===== src/rtl/apb_arb_pkg.sv =====
// Shared types and helpers for the APB requester arbiter.
package apb_arb_pkg;

  typedef enum logic [1:0] {IDLE, SETUP, ACCESS} apb_arb_state_t;

  // Low bit of requester idx's field inside a packed per-requester bus.
  function automatic int slice_lo(input int idx, input int width);
    return idx * width;
  endfunction

endpackage


===== src/rtl/rr_arbiter.sv =====
// Combinational round-robin picker: the search starts just after 'last' and wraps.
module rr_arbiter #(
  parameter  int N  = 2,
  localparam int LW = (N > 1) ? $clog2(N) : 1
) (
  input  logic [N-1:0]  req,
  input  logic [LW-1:0] last,
  output logic [N-1:0]  gnt
);

  logic          w_found;
  logic [LW-1:0] w_idx;

  always_comb begin
    gnt     = '0;
    w_found = 1'b0;
    w_idx   = '0;
    // k = N revisits 'last' itself, so it only wins when nobody else asks.
    for (int k = 1; k <= N; k++) begin
      w_idx = LW'((int'(last) + k) % N);
      if (!w_found && req[w_idx]) begin
        gnt[w_idx] = 1'b1;
        w_found    = 1'b1;
      end
    end
  end

endmodule


===== src/rtl/apb_gpio_arb.sv =====
// Round-robin APB4 arbiter: MASTERS requesters share one APB4 slave; the winner's
// transfer is replayed on the registered m-side port and its result routed back.
module apb_gpio_arb
  import apb_arb_pkg::*;
#(
  parameter int MASTERS    = 2,
  parameter int PADDR_SIZE = 4,
  parameter int PDATA_SIZE = 8
) (
  input  logic                            PRESETn,
  input  logic                            PCLK,
  input  logic [MASTERS-1:0]              s_PSEL,
  input  logic [MASTERS-1:0]              s_PENABLE,
  input  logic [MASTERS*PADDR_SIZE-1:0]   s_PADDR,
  input  logic [MASTERS-1:0]              s_PWRITE,
  input  logic [MASTERS*PDATA_SIZE/8-1:0] s_PSTRB,
  input  logic [MASTERS*PDATA_SIZE-1:0]   s_PWDATA,
  output logic [PDATA_SIZE-1:0]           s_PRDATA,
  output logic [MASTERS-1:0]              s_PREADY,
  output logic [MASTERS-1:0]              s_PSLVERR,
  output logic                            m_PSEL,
  output logic                            m_PENABLE,
  output logic                            m_PWRITE,
  output logic [PADDR_SIZE-1:0]           m_PADDR,
  output logic [PDATA_SIZE/8-1:0]         m_PSTRB,
  output logic [PDATA_SIZE-1:0]           m_PWDATA,
  input  logic [PDATA_SIZE-1:0]           m_PRDATA,
  input  logic                            m_PREADY,
  input  logic                            m_PSLVERR,
  output logic [MASTERS-1:0]              gnt_o
);

  localparam int LW = (MASTERS > 1) ? $clog2(MASTERS) : 1;
  localparam int SW = PDATA_SIZE / 8;

  apb_arb_state_t          r_state, w_next;
  logic [MASTERS-1:0]      r_gnt, w_req, w_arb_gnt;
  logic [LW-1:0]           r_last, w_idx;
  logic                    w_load, w_done;
  logic                    r_psel, r_pen, r_pwrite, w_pwrite;
  logic [PADDR_SIZE-1:0]   r_paddr, w_paddr;
  logic [SW-1:0]           r_pstrb, w_pstrb;
  logic [PDATA_SIZE-1:0]   r_pwdata, w_pwdata;
  logic                    w_unused;

  // Requests are qualified by PSEL alone; PENABLE carries no extra information here.
  assign w_unused = ^s_PENABLE;

  assign w_done = (r_state == ACCESS) && m_PREADY;
  // The completing requester still holds PSEL this cycle; keep it out of the next pick.
  assign w_req  = (r_state == ACCESS) ? (s_PSEL & ~r_gnt) : s_PSEL;

  rr_arbiter #(.N(MASTERS)) u_rr (
    .req  (w_req),
    .last (r_last),
    .gnt  (w_arb_gnt)
  );

  always_comb begin
    w_idx    = '0;
    w_paddr  = '0;
    w_pwrite = 1'b0;
    w_pstrb  = '0;
    w_pwdata = '0;
    for (int i = 0; i < MASTERS; i++) begin
      if (w_arb_gnt[i]) begin
        w_idx    = LW'(i);
        w_paddr  = s_PADDR[slice_lo(i, PADDR_SIZE) +: PADDR_SIZE];
        w_pwrite = s_PWRITE[i];
        w_pstrb  = s_PSTRB[slice_lo(i, SW) +: SW];
        w_pwdata = s_PWDATA[slice_lo(i, PDATA_SIZE) +: PDATA_SIZE];
      end
    end
  end

  always_comb begin
    w_next = r_state;
    w_load = 1'b0;
    case (r_state)
      IDLE: begin
        if (|w_req) begin
          w_next = SETUP;
          w_load = 1'b1;
        end
      end
      SETUP:  w_next = ACCESS;
      ACCESS: begin
        if (m_PREADY) begin
          if (|w_req) begin
            w_next = SETUP;
            w_load = 1'b1;
          end else begin
            w_next = IDLE;
          end
        end
      end
      default: w_next = IDLE;
    endcase
  end

  always_ff @(posedge PCLK or negedge PRESETn) begin
    if (!PRESETn) begin
      r_state  <= IDLE;
      r_gnt    <= '0;
      r_last   <= LW'(MASTERS - 1);
      r_psel   <= 1'b0;
      r_pen    <= 1'b0;
      r_pwrite <= 1'b0;
      r_paddr  <= '0;
      r_pstrb  <= '0;
      r_pwdata <= '0;
    end else begin
      r_state <= w_next;
      r_psel  <= (w_next != IDLE);
      r_pen   <= (w_next == ACCESS);
      if (w_load) begin
        r_gnt    <= w_arb_gnt;
        r_last   <= w_idx;
        r_pwrite <= w_pwrite;
        r_paddr  <= w_paddr;
        r_pstrb  <= w_pstrb;
        r_pwdata <= w_pwdata;
      end else if (w_next == IDLE) begin
        r_gnt <= '0;
      end
    end
  end

  assign m_PSEL    = r_psel;
  assign m_PENABLE = r_pen;
  assign m_PWRITE  = r_pwrite;
  assign m_PADDR   = r_paddr;
  assign m_PSTRB   = r_pstrb;
  assign m_PWDATA  = r_pwdata;
  assign gnt_o     = r_gnt;

  assign s_PRDATA  = m_PRDATA;
  assign s_PREADY  = w_done ? r_gnt : '0;
  assign s_PSLVERR = s_PREADY & {MASTERS{m_PSLVERR}};

endmodule


===== config.mk =====
export PLATFORM = ihp-sg13g2
export DESIGN_NAME = apb_gpio_arb
export DESIGN_NICKNAME = d
export VERILOG_FILES = /design/src/rtl/apb_arb_pkg.sv /design/src/rtl/rr_arbiter.sv /design/src/rtl/apb_gpio_arb.sv
export SDC_FILE = /design/constraint.sdc
export NUM_CORES = 1
export LEC_CHECK = 0
export ABC_AREA = 1
export ABC_CLOCK_PERIOD_IN_PS = 1900
export CAP_MARGIN = 0
export CORE_MARGIN = 18
export CORE_UTILIZATION = 30
export DETAILED_ROUTE_END_ITERATION = 8
export DONT_BUFFER_PORTS = 1
export PLACE_DENSITY = 0.53
export REMOVE_ABC_BUFFERS = 1
export SLEW_MARGIN = 20
export SYNTH_ARGS = -nofsm -noshare
export SYNTH_HDL_FRONTEND = slang
export SYNTH_SLANG_ARGS = --single-unit

===== constraint.sdc =====
create_clock -name PCLK -period 1.9 [get_ports PCLK]
set_input_delay 0.38 -clock PCLK [delete_from_list [all_inputs] [get_ports PCLK]]
set_output_delay 0.38 -clock PCLK [all_outputs]
set_load 0.03 [all_outputs]

==> metrics, run 1 <==
outcome completed; Layout Cell Area excl Fill 2090 µm²; switching part of the total 35.8%; # resized after CTS 0; internal cell power 1.06 mW; Antenna Diode Count 0; Setup Crit Path Kind reg -> out; clock share of power 11.5%; PD cells 788 nW/µm²; Metal2 track demand over resource in global routing 10.8%; pin count of the biggest net entering global routing 21; DRC marker count from the first detailed-route iteration 36; Cell Rows 22; number of buffers created by CTS 5; final setup violating endpoints 0; main area contributors after synthesis dfrbpq_1 44%, nand3_1 14%, nand2_1 13%; routed via count 933; Mapped Cells 150; Final Critical Period 1570 ps; power after layout 1.65 mW; overall die height 122 µm; register area share after synthesis 43.8%; #FFs+latches synth 20; warning count from the yosys run 1; layout cell share with drive strength beyond 1 21.8%; Register-to-Register Setup Slack 500 ps; number of nets still failing antenna checks after routing 0; routability congestion estimate 0.498; worst hold slack 288 ps; class of the tightest hold or removal check in -> async; combinational group share of total power 24.2%; final worst-path cycle share 82.8%; post-synthesis cell type count 16; number of setup buffers added after CTS 0; Placed Cells 142; number of max-cap violations 0; Hold Vio Cnt, Final 0; Worst Path Max Fanout 5; crit path launch type flip-flop; number of antenna violations at the first check in global routing 0; routed wire length on Metal3 2190 µm; detailed-route wire length per cell 32.2 µm; Metal4 wire length 97 µm; pins over their fanout limit 0; Layout Area Growth over Synthesis -6.33%; Metal4 track demand over resource 0%; Peak VDD IR 6.28 mV; GRT Max-Usage Layer Metal2; Avg Cell Area, Syn 14.9 µm²; Critical Path Sink Type output pin; DIE AREA 15,000 µm²; core utilization of the finished layout 29.3%; Sequential Power Share 64.3%; TritonCTS sink count 20; leakage power summed over all cells 322 nW; Worst R2R End m_PSTRB; path depth of the worst reg2reg path 7; smallest setup slack after layout 327 ps; buffer levels on the longest clock path 2; hold bufs inserted after CTS 0; number of primary I/O pins 74; TritonCTS clock tree done; unrepaired setup endpoints after global routing false; worst path required time 1520 ps; global-route wire length before repair 6840 µm; post-placement worst setup slack 514 ps; fraction of post-synthesis cell area in the top cell type by area 43.8%; area of the mapped netlist 2240 µm²; Synth area leader dfrbpq_1; number of H-tree levels 2; slew margin rel. 81.6%; number of non-filler instances in the completed layout 147; cell area reported after detailed placement 2020 µm²; Metal3 Resource Use GR 7.21%; number of buffer cells added on primary ports 0; routed wire length 4740 µm; Initial Util 31.3%; fin. max-slew vios 0; setup tns final 0 ps; switching power of the nets 591 µW; tap cell count 0; Floorplan Core Area 7150 µm²; die width 122 µm; Worst R2R Start m_PENABLE; Arr. time, crit path 1190 ps; clock slew at reported path FFs 40 ps; Worst-Skew Late Latency 190 ps; GRT Resource Usage Total 4.40%; HPWL after detailed placement 3830 µm; largest clock skew in the final design 2.24 ps; length of the first detailed-routing pass in iterations 4; layout filler cell count 493; grt ovf 0; vias per cell 6.35; count of nets after finishing 193; clock tree root buffer cell buf_4; drt drc 0; Metal2 Routed Length 2450 µm; vias in the first global route 933; highest achievable clock rate 636 MHz; Least-Margin Pin Slew 461 ps
-- flip-flops by register name (all words and copies together) (netlist names) --
signal	cells
gnt_o	2
m_PADDR	4
m_PENABLE	1
m_PSEL	1
m_PSTRB	1
m_PWDATA	8
m_PWRITE	1
r_last	1
r_state	1
-- cells by family (layout without fill, tap and decap cells) --
| family | after synthesis | after routing | share of synthesized area, % |
|---|---|---|---|
| DFF | 20 | 20 | 43.8 |
| AOI/OAI and AO/OA | 6 | 6 | 2.92 |
| buffers and inverters | 27 | 24 | 15.6 |
| and+or+nand+nor | 97 | 97 | 37.7 |
-- critical path, stage by stage (launching register included) --
cell and delay, ps:
dfrbpq_1 320, nand3_1 260, nor3_1 430
-- worst max-delay path by stage --
stage	slack [ps]	depth (start not counted)	to	startpoint
3_3_place_gp	580	2	s_PSLVERR[0]	m_PENABLE
4_1_cts	330	2	s_PSLVERR[1]	m_PENABLE
2_1_floorplan	690	2	s_PSLVERR[0]	m_PENABLE
6_report	330	2	s_PSLVERR[1]	m_PENABLE
3_5_place_dp	510	7	m_PSTRB	m_PENABLE
5_1_grt	250	2	s_PSLVERR[1]	m_PENABLE
-- Yosys cell counts --
cell,instances
nand2_1,39
nand3_1,34
dfrbpq_1,20
nand2_2,20
buf_1,8
inv_1,6
buf_8,4
inv_2,3
o21ai_1,3
a21oi_2,2
buf_16,2
buf_4,2
inv_4,2
nor2_1,2
nor3_1,2
a21oi_1,1
-- placed cells by master, fill, tap and decap left out, drive strengths merged --
| cell type | Yosys | routed |
|---|---|---|
| nor2 | 2 | 2 |
| buf | 16 | 13 |
| dfrbpq | 20 | 20 |
| nand2 | 59 | 59 |
| nand3 | 34 | 34 |
| inv | 11 | 11 |
| o21ai | 3 | 3 |
| nor3 | 2 | 2 |
| a21oi | 3 | 3 |
-- power groups by stage --
stage	registers, mW	clock network [mW]	logic (mW)
2_1_floorplan	1.03	0	0.302
3_3_place_gp	1.07	0	0.388
3_5_place_dp	1.08	0	0.404
4_1_cts	1.07	0.195	0.408
5_1_grt	1.08	0.212	0.457
6_report	1.06	0.189	0.400
-- metal layers --
metal   vias to the layer above  part of all wire [%]
Metal3                       26                    46
Metal5                        -                     0
Metal4                        0                   2.0
Metal1                      485                     -
Metal2                      422                    52
-- layout make-up --
type                    instances  area [µm²]  share of cell area [%]
multi-input cells             103         907                    43.3
clock buffers                   5        72.6                    3.47
inverters                      11        76.2                    3.64
repair buffers                  8        58.1                    2.77
flip-flops and latches         20         980                    46.8
Power figures use the tool's default switching activity.
==> run 2: changes to the inputs <==
- ABC_AREA: 1 -> 0
- ABC_CLOCK_PERIOD_IN_PS: 1900 -> 1320
- PLACE_DENSITY: 0.53 -> 0.55
- clock period: 1.9 -> 1.32 ns (I/O delays scaled with it)
==> run 2 against run 1 <==
Core utilization up 1.5 points. Critical path type unchanged. Setup slack worse by 260 ps. Total power up 46%.
==> metrics, run 2 <==
dominant synthesized flop cell dfrbpq_1; Register-to-Register Setup Slack 100 ps; GRT Resource Usage Total 4.60%; commonest non-fill, non-tap cells in the layout 30 x o21ai_1, 20 x dfrbpq_1, 15 x a22oi_1, 14 x buf_1, 7 x buf_2; leakage power summed over all cells 285 nW; detailed-route wire length per cell 36.2 µm; Cell Rows 21; number of max-cap violations 0; PD cells 1210 nW/µm²; clock tree root buffer cell buf_4; grt ovf 0; switching part of the total 35.4%; ranking of synthesized cells by instance count 30 x o21ai_1, 20 x dfrbpq_1, 15 x a22oi_1; number of H-tree levels 2; Least-Margin Pin Slew 195 ps; number of primary I/O pins 74; global-route wire length before repair 6730 µm; Worst-Skew Late Latency 190 ps; fin. max-slew vios 0; Worst Path Max Fanout 5; Initial Util 31.2%; outcome completed; tap cell count 0; drt drc 0; Placed Cells 120; length of the first detailed-routing pass in iterations 4; area of the mapped netlist 2020 µm²; number of buffers created by CTS 5; TritonCTS clock tree done; Hold Vio Cnt, Final 0; buffer levels on the longest clock path 2; number of nets still failing antenna checks after routing 0; internal cell power 1.56 mW; Floorplan Core Area 6480 µm²; most frequent standard cell in the layout excluding fill and tap cells o21ai_1; unrepaired setup endpoints after global routing false; TritonCTS sink count 20; core utilization of the finished layout 30.8%; die width 118 µm; DIE AREA 13,900 µm²; vias in the first global route 972; warning count from the yosys run 1; combinational group share of total power 27.4%; main area contributors after synthesis dfrbpq_1 48%, o21ai_1 13%, a22oi_1 8.1%; fraction of post-synthesis cell area in the top cell type by area 48.5%; count of nets after finishing 174; number of flip-flops under the largest register name 8; pin count of the biggest net entering global routing 21; class of the tightest hold or removal check in -> async; highest achievable clock rate 798 MHz; final setup violating endpoints 0; HPWL after detailed placement 3670 µm; number of buffer cells added on primary ports 0; smallest setup slack after layout 67.1 ps; post-synthesis cell type count 22; register area share after synthesis 48.5%; routed wire length 4630 µm; Sequential Power Share 61.7%; routed via count 894; vias per cell 6.98; top-count cell post-synth o21ai_1; Peak VDD IR 7.33 mV; DRC marker count from the first detailed-route iteration 52; slew margin rel. 92.2%; Critical Path Sink Type output pin; pins over their fanout limit 0; Antenna Diode Count 0; Setup Crit Path Kind reg -> out; largest clock skew in the final design 3.53 ps; clock slew at reported path FFs 40 ps; Avg Cell Area, Syn 16.8 µm²; number of non-filler instances in the completed layout 128; worst hold slack 172 ps; final worst-path cycle share 94.9%; Final Critical Period 1250 ps; Layout Area Growth over Synthesis -1.44%; Synth area leader dfrbpq_1; Mapped Cells 120; #FFs+latches synth 20; routability congestion estimate 0.596; layout cell share with drive strength beyond 1 10.2%; crit path launch type flip-flop; switching power of the nets 855 µW; Arr. time, crit path 990 ps; power after layout 2.42 mW; number of antenna violations at the first check in global routing 0; clock share of power 10.9%; post-placement worst setup slack 28.6 ps; overall die height 118 µm; worst path required time 1060 ps
-- run 2: cell count changes after synthesis, moves of 4 or more --
cell	before	now
o21ai_1	3	30
a22oi_1	0	15
nand2_1	39	4
nand3_1	34	2
nand2_2	20	1
a221oi_1	0	4
-- run 2: path summary, 6_finish.rpt --
path	from	to	cells past startpoint
max	m_PENABLE	s_PSLVERR[1]	4
min	PRESETn	r_state[0]	0
max reg2reg	r_state[0]	m_PADDR[2]	6
min reg2reg	r_last	r_last	1
max in group asynchronous	PRESETn	m_PWDATA[0]	0
min in group PCLK	m_PREADY	gnt_o[1]	2
-- run 2: area by class of cell --
cell class,count,area (µm²)
clock buffers,5,72.6
fillers,443,4490
inverters,6,32.7
multi-input cells,76,742
flip-flops and latches,20,980
repair buffers,21,165
-- run 2: worst max-delay path: stages, from the launching register on --
cell and delay (ps):
dfrbpq_1 210, buf_2 160, nand2_1 110, nor2_1 100
and3_1 230
-- run 2: kinds of logic (layout without fill, tap and decap cells) --
logic type             Yosys count  count (layout)  share of synthesized area [%]
buffers and inverters           24              32                           14.8
AOI/OAI and AO/OA               49              49                           24.4
and+or+nand+nor                 27              27                           12.3
DFF                             20              20                           48.5
-- run 2: power by group through the flow --
stage / combinational (mW) / clock, mW / sequential, mW
finish: 0.663 / 0.264 / 1.49
global route: 0.748 / 0.295 / 1.52
CTS: 0.645 / 0.275 / 1.50
detailed placement: 0.640 / 0 / 1.51
global placement: 0.613 / 0 / 1.50
floorplan: 0.377 / 0 / 1.51
-- run 2: layer usage --
layer	wire length (µm)	global-route usage (%)	up-vias
Metal2	2100	9.91	420
Metal3	2470	8.61	14
Metal1	-	-	460
Metal4	64	0	0
Metal5	0	0	-
-- run 2: repair_timing --
| item | CTS | global route |
|---|---|---|
| pin swaps | 0 | 2 |
| hold buffers | 0 | 0 |
| setup endpoints to repair | 2 | 9 |
| setup buffers | 0 | 3 |
| gates resized for setup | 1 | 3 |
-- run 2: per-stage QoR --
step / setup TNS (ps) / cell area (µm²)
6_report: 0 / 1990
5_1_grt: 0 / 1990
4_1_cts: 0 / 1970
3_5_place_dp: 0 / 1890
3_3_place_gp: 0 / 1890
2_1_floorplan: -1930 / 1750
==> run 3: changes to the inputs <==
- PLACE_DENSITY: 0.55 -> 0.56
==> run 3 against run 2 <==
Setup slack gained 61 ps. Clock power about the same. Sequential share of layout area down 0.53 points. Critical path depth is 3 higher. Combinational power rose by 1%. Worst hold slack better by 3.0 ps. Final area up 1.3%. First-iteration DRC count up 33%. Largest power group unchanged.
==> metrics, run 3 (synthesis gave the netlist of run 2 again) <==
number of flip-flops under the largest register name 8; hold bufs inserted after CTS 0; number of buffers created by CTS 5; Layout Area Growth over Synthesis -0.180%; Slowest Stage Delay on Critical Path 240 ps; core utilization of the finished layout 31.1%; post-placement worst setup slack 18.6 ps; number of max-cap violations 0; fin. max-slew vios 0; outcome completed; unrepaired setup endpoints after global routing false; routed wire length 4710 µm; number of H-tree levels 2; clock tree root buffer cell buf_4; layout filler cell count 451; most frequent standard cell in the layout excluding fill and tap cells o21ai_1; Register Area 982 µm²; pins over their fanout limit 0; Initial Util 31.2%; Antenna Diode Count 0; buffer levels on the longest clock path 2; grt ovf 0; commonest non-fill, non-tap cells in the layout 30 x o21ai_1, 19 x dfrbpq_1, 17 x buf_1, 15 x a22oi_1, 7 x buf_4; cell area reported after detailed placement 1900 µm²; leakage power summed over all cells 283 nW; PD cells 1210 nW/µm²; number of buffer cells added on primary ports 0; slew margin rel. 93.0%; vias per cell 7.11; Setup Crit Path Kind reg -> reg; crit path launch type flip-flop; Floorplan Core Area 6480 µm²; detailed-route wire length per cell 36.2 µm; Peak VDD IR 14.1 mV; layout cell share with drive strength beyond 1 11.5%; smallest setup slack after layout 128 ps; Final Critical Period 1190 ps; Worst-Skew Late Latency 190 ps; pin count of the biggest net entering global routing 21; number of primary I/O pins 74; global-route wire length before repair 7240 µm; Worst Path Max Fanout 7; cell mode on critical path buf_2; DRC marker count from the first detailed-route iteration 69; TritonCTS sink count 20; vias in the first global route 970; routability congestion estimate 0.607; highest achievable clock rate 839 MHz; final setup violating endpoints 0; TritonCTS clock tree done; GRT Resource Usage Total 4.88%; final worst-path cycle share 90.3%; count of nets after finishing 176; die width 118 µm; Hold Vio Cnt, Final 0; number of nets still failing antenna checks after routing 0; Arr. time, crit path 1250 ps; total area of multi-input combinational cells 742 µm²; largest clock skew in the final design 2.57 ps; Placed Cells 121; Layout Cell Area excl Fill 2020 µm²; worst path required time 1380 ps; tap cell count 0; Critical Path Sink Type flip-flop; power after layout 2.44 mW; overall die height 118 µm; library cell contributing the largest single delay on the critical path dfrbpq_1; Least-Margin Pin Slew 177 ps; clock slew at reported path FFs 40 ps; length of the first detailed-routing pass in iterations 3; DIE AREA 13,900 µm²; class of the tightest hold or removal check in -> async; Cell Rows 21; HPWL after detailed placement 3810 µm; number of non-filler instances in the completed layout 130; routed via count 924; CP cell instances nand3b_1, a221oi_1, buf_2, buf_1, buf_2, a22oi_1, o21ai_1; drt drc 0; number of antenna violations at the first check in global routing 0
-- run 3: cell types whose count changed in the layout (fill, tap and decap cells not counted) --
| cell | before | now |
|---|---|---|
| dfrbpq_1 | 20 | 19 |
| and3_1 | 2 | 0 |
| and3_2 | 0 | 2 |
| dfrbpq_2 | 0 | 1 |
| buf_1 | 14 | 17 |
| buf_4 | 5 | 7 |
| buf_2 | 7 | 4 |
-- run 3: worst max-delay path: cells and delay by family, from the launching register on --
family	cells	cell delay, ps
buffers and inverters	3	360
flip-flops	1	240
AND/OR/NAND/NOR	1	120
AO/OA/AOI/OAI	3	340
-- run 3: what timing repair did --
item / 4_1_cts / 5_1_grt
gates cloned: 0 / 0
setup endpoints to repair: 2 / 16
setup buffers: 0 / 4
gates resized for setup: 1 / 6
pin swaps: 0 / 4
-- run 3: final timing paths --
check | slack [ps] | end | startpoint | depth (start not counted)
setup / recovery | 130 | m_PWDATA[1] | gnt_o[1] | 7
hold / removal | 170 | m_PWDATA[5] | PRESETn | 0
setup reg to reg | 130 | m_PWDATA[1] | gnt_o[1] | 7
hold reg to reg | 330 | r_last | r_last | 1
max in group asynchronous | 1120 | m_PENABLE | PRESETn | 0
min in group PCLK | 180 | gnt_o[0] | m_PREADY | 2
-- run 3: metal layers --
layer	wire, µm	track usage (%)	vias up
Metal1	-	-	470
Metal5	0	0	-
Metal2	2110	10.8	445
Metal3	2570	8.92	9
Metal4	30	0	0
-- run 3: area by class of cell --
class                      count  area share (%)
sequential                    20            48.7
multi-input combinational     76            36.8
timing repair buffer          23            9.35
clock buffer                   5            3.60
inverter                       6            1.62
-- run 3: where the power goes --
group          switching (mW)  total, mW  internal, mW
Combinational           0.421      0.671         0.250
Clock                   0.124      0.263         0.139
Sequential              0.312       1.50          1.19
Total                   0.857       2.44          1.58
-- run 3: per-stage QoR --
| step | TNS [ps] | hold slack [ps] |
|---|---|---|
| detailed placement | 0 | 324 |
| finish | 0 | 175 |
| global placement | 0 | 303 |
| global route | 0 | 162 |
| CTS | 0 | 177 |
| floorplan | -1930 | 282 |
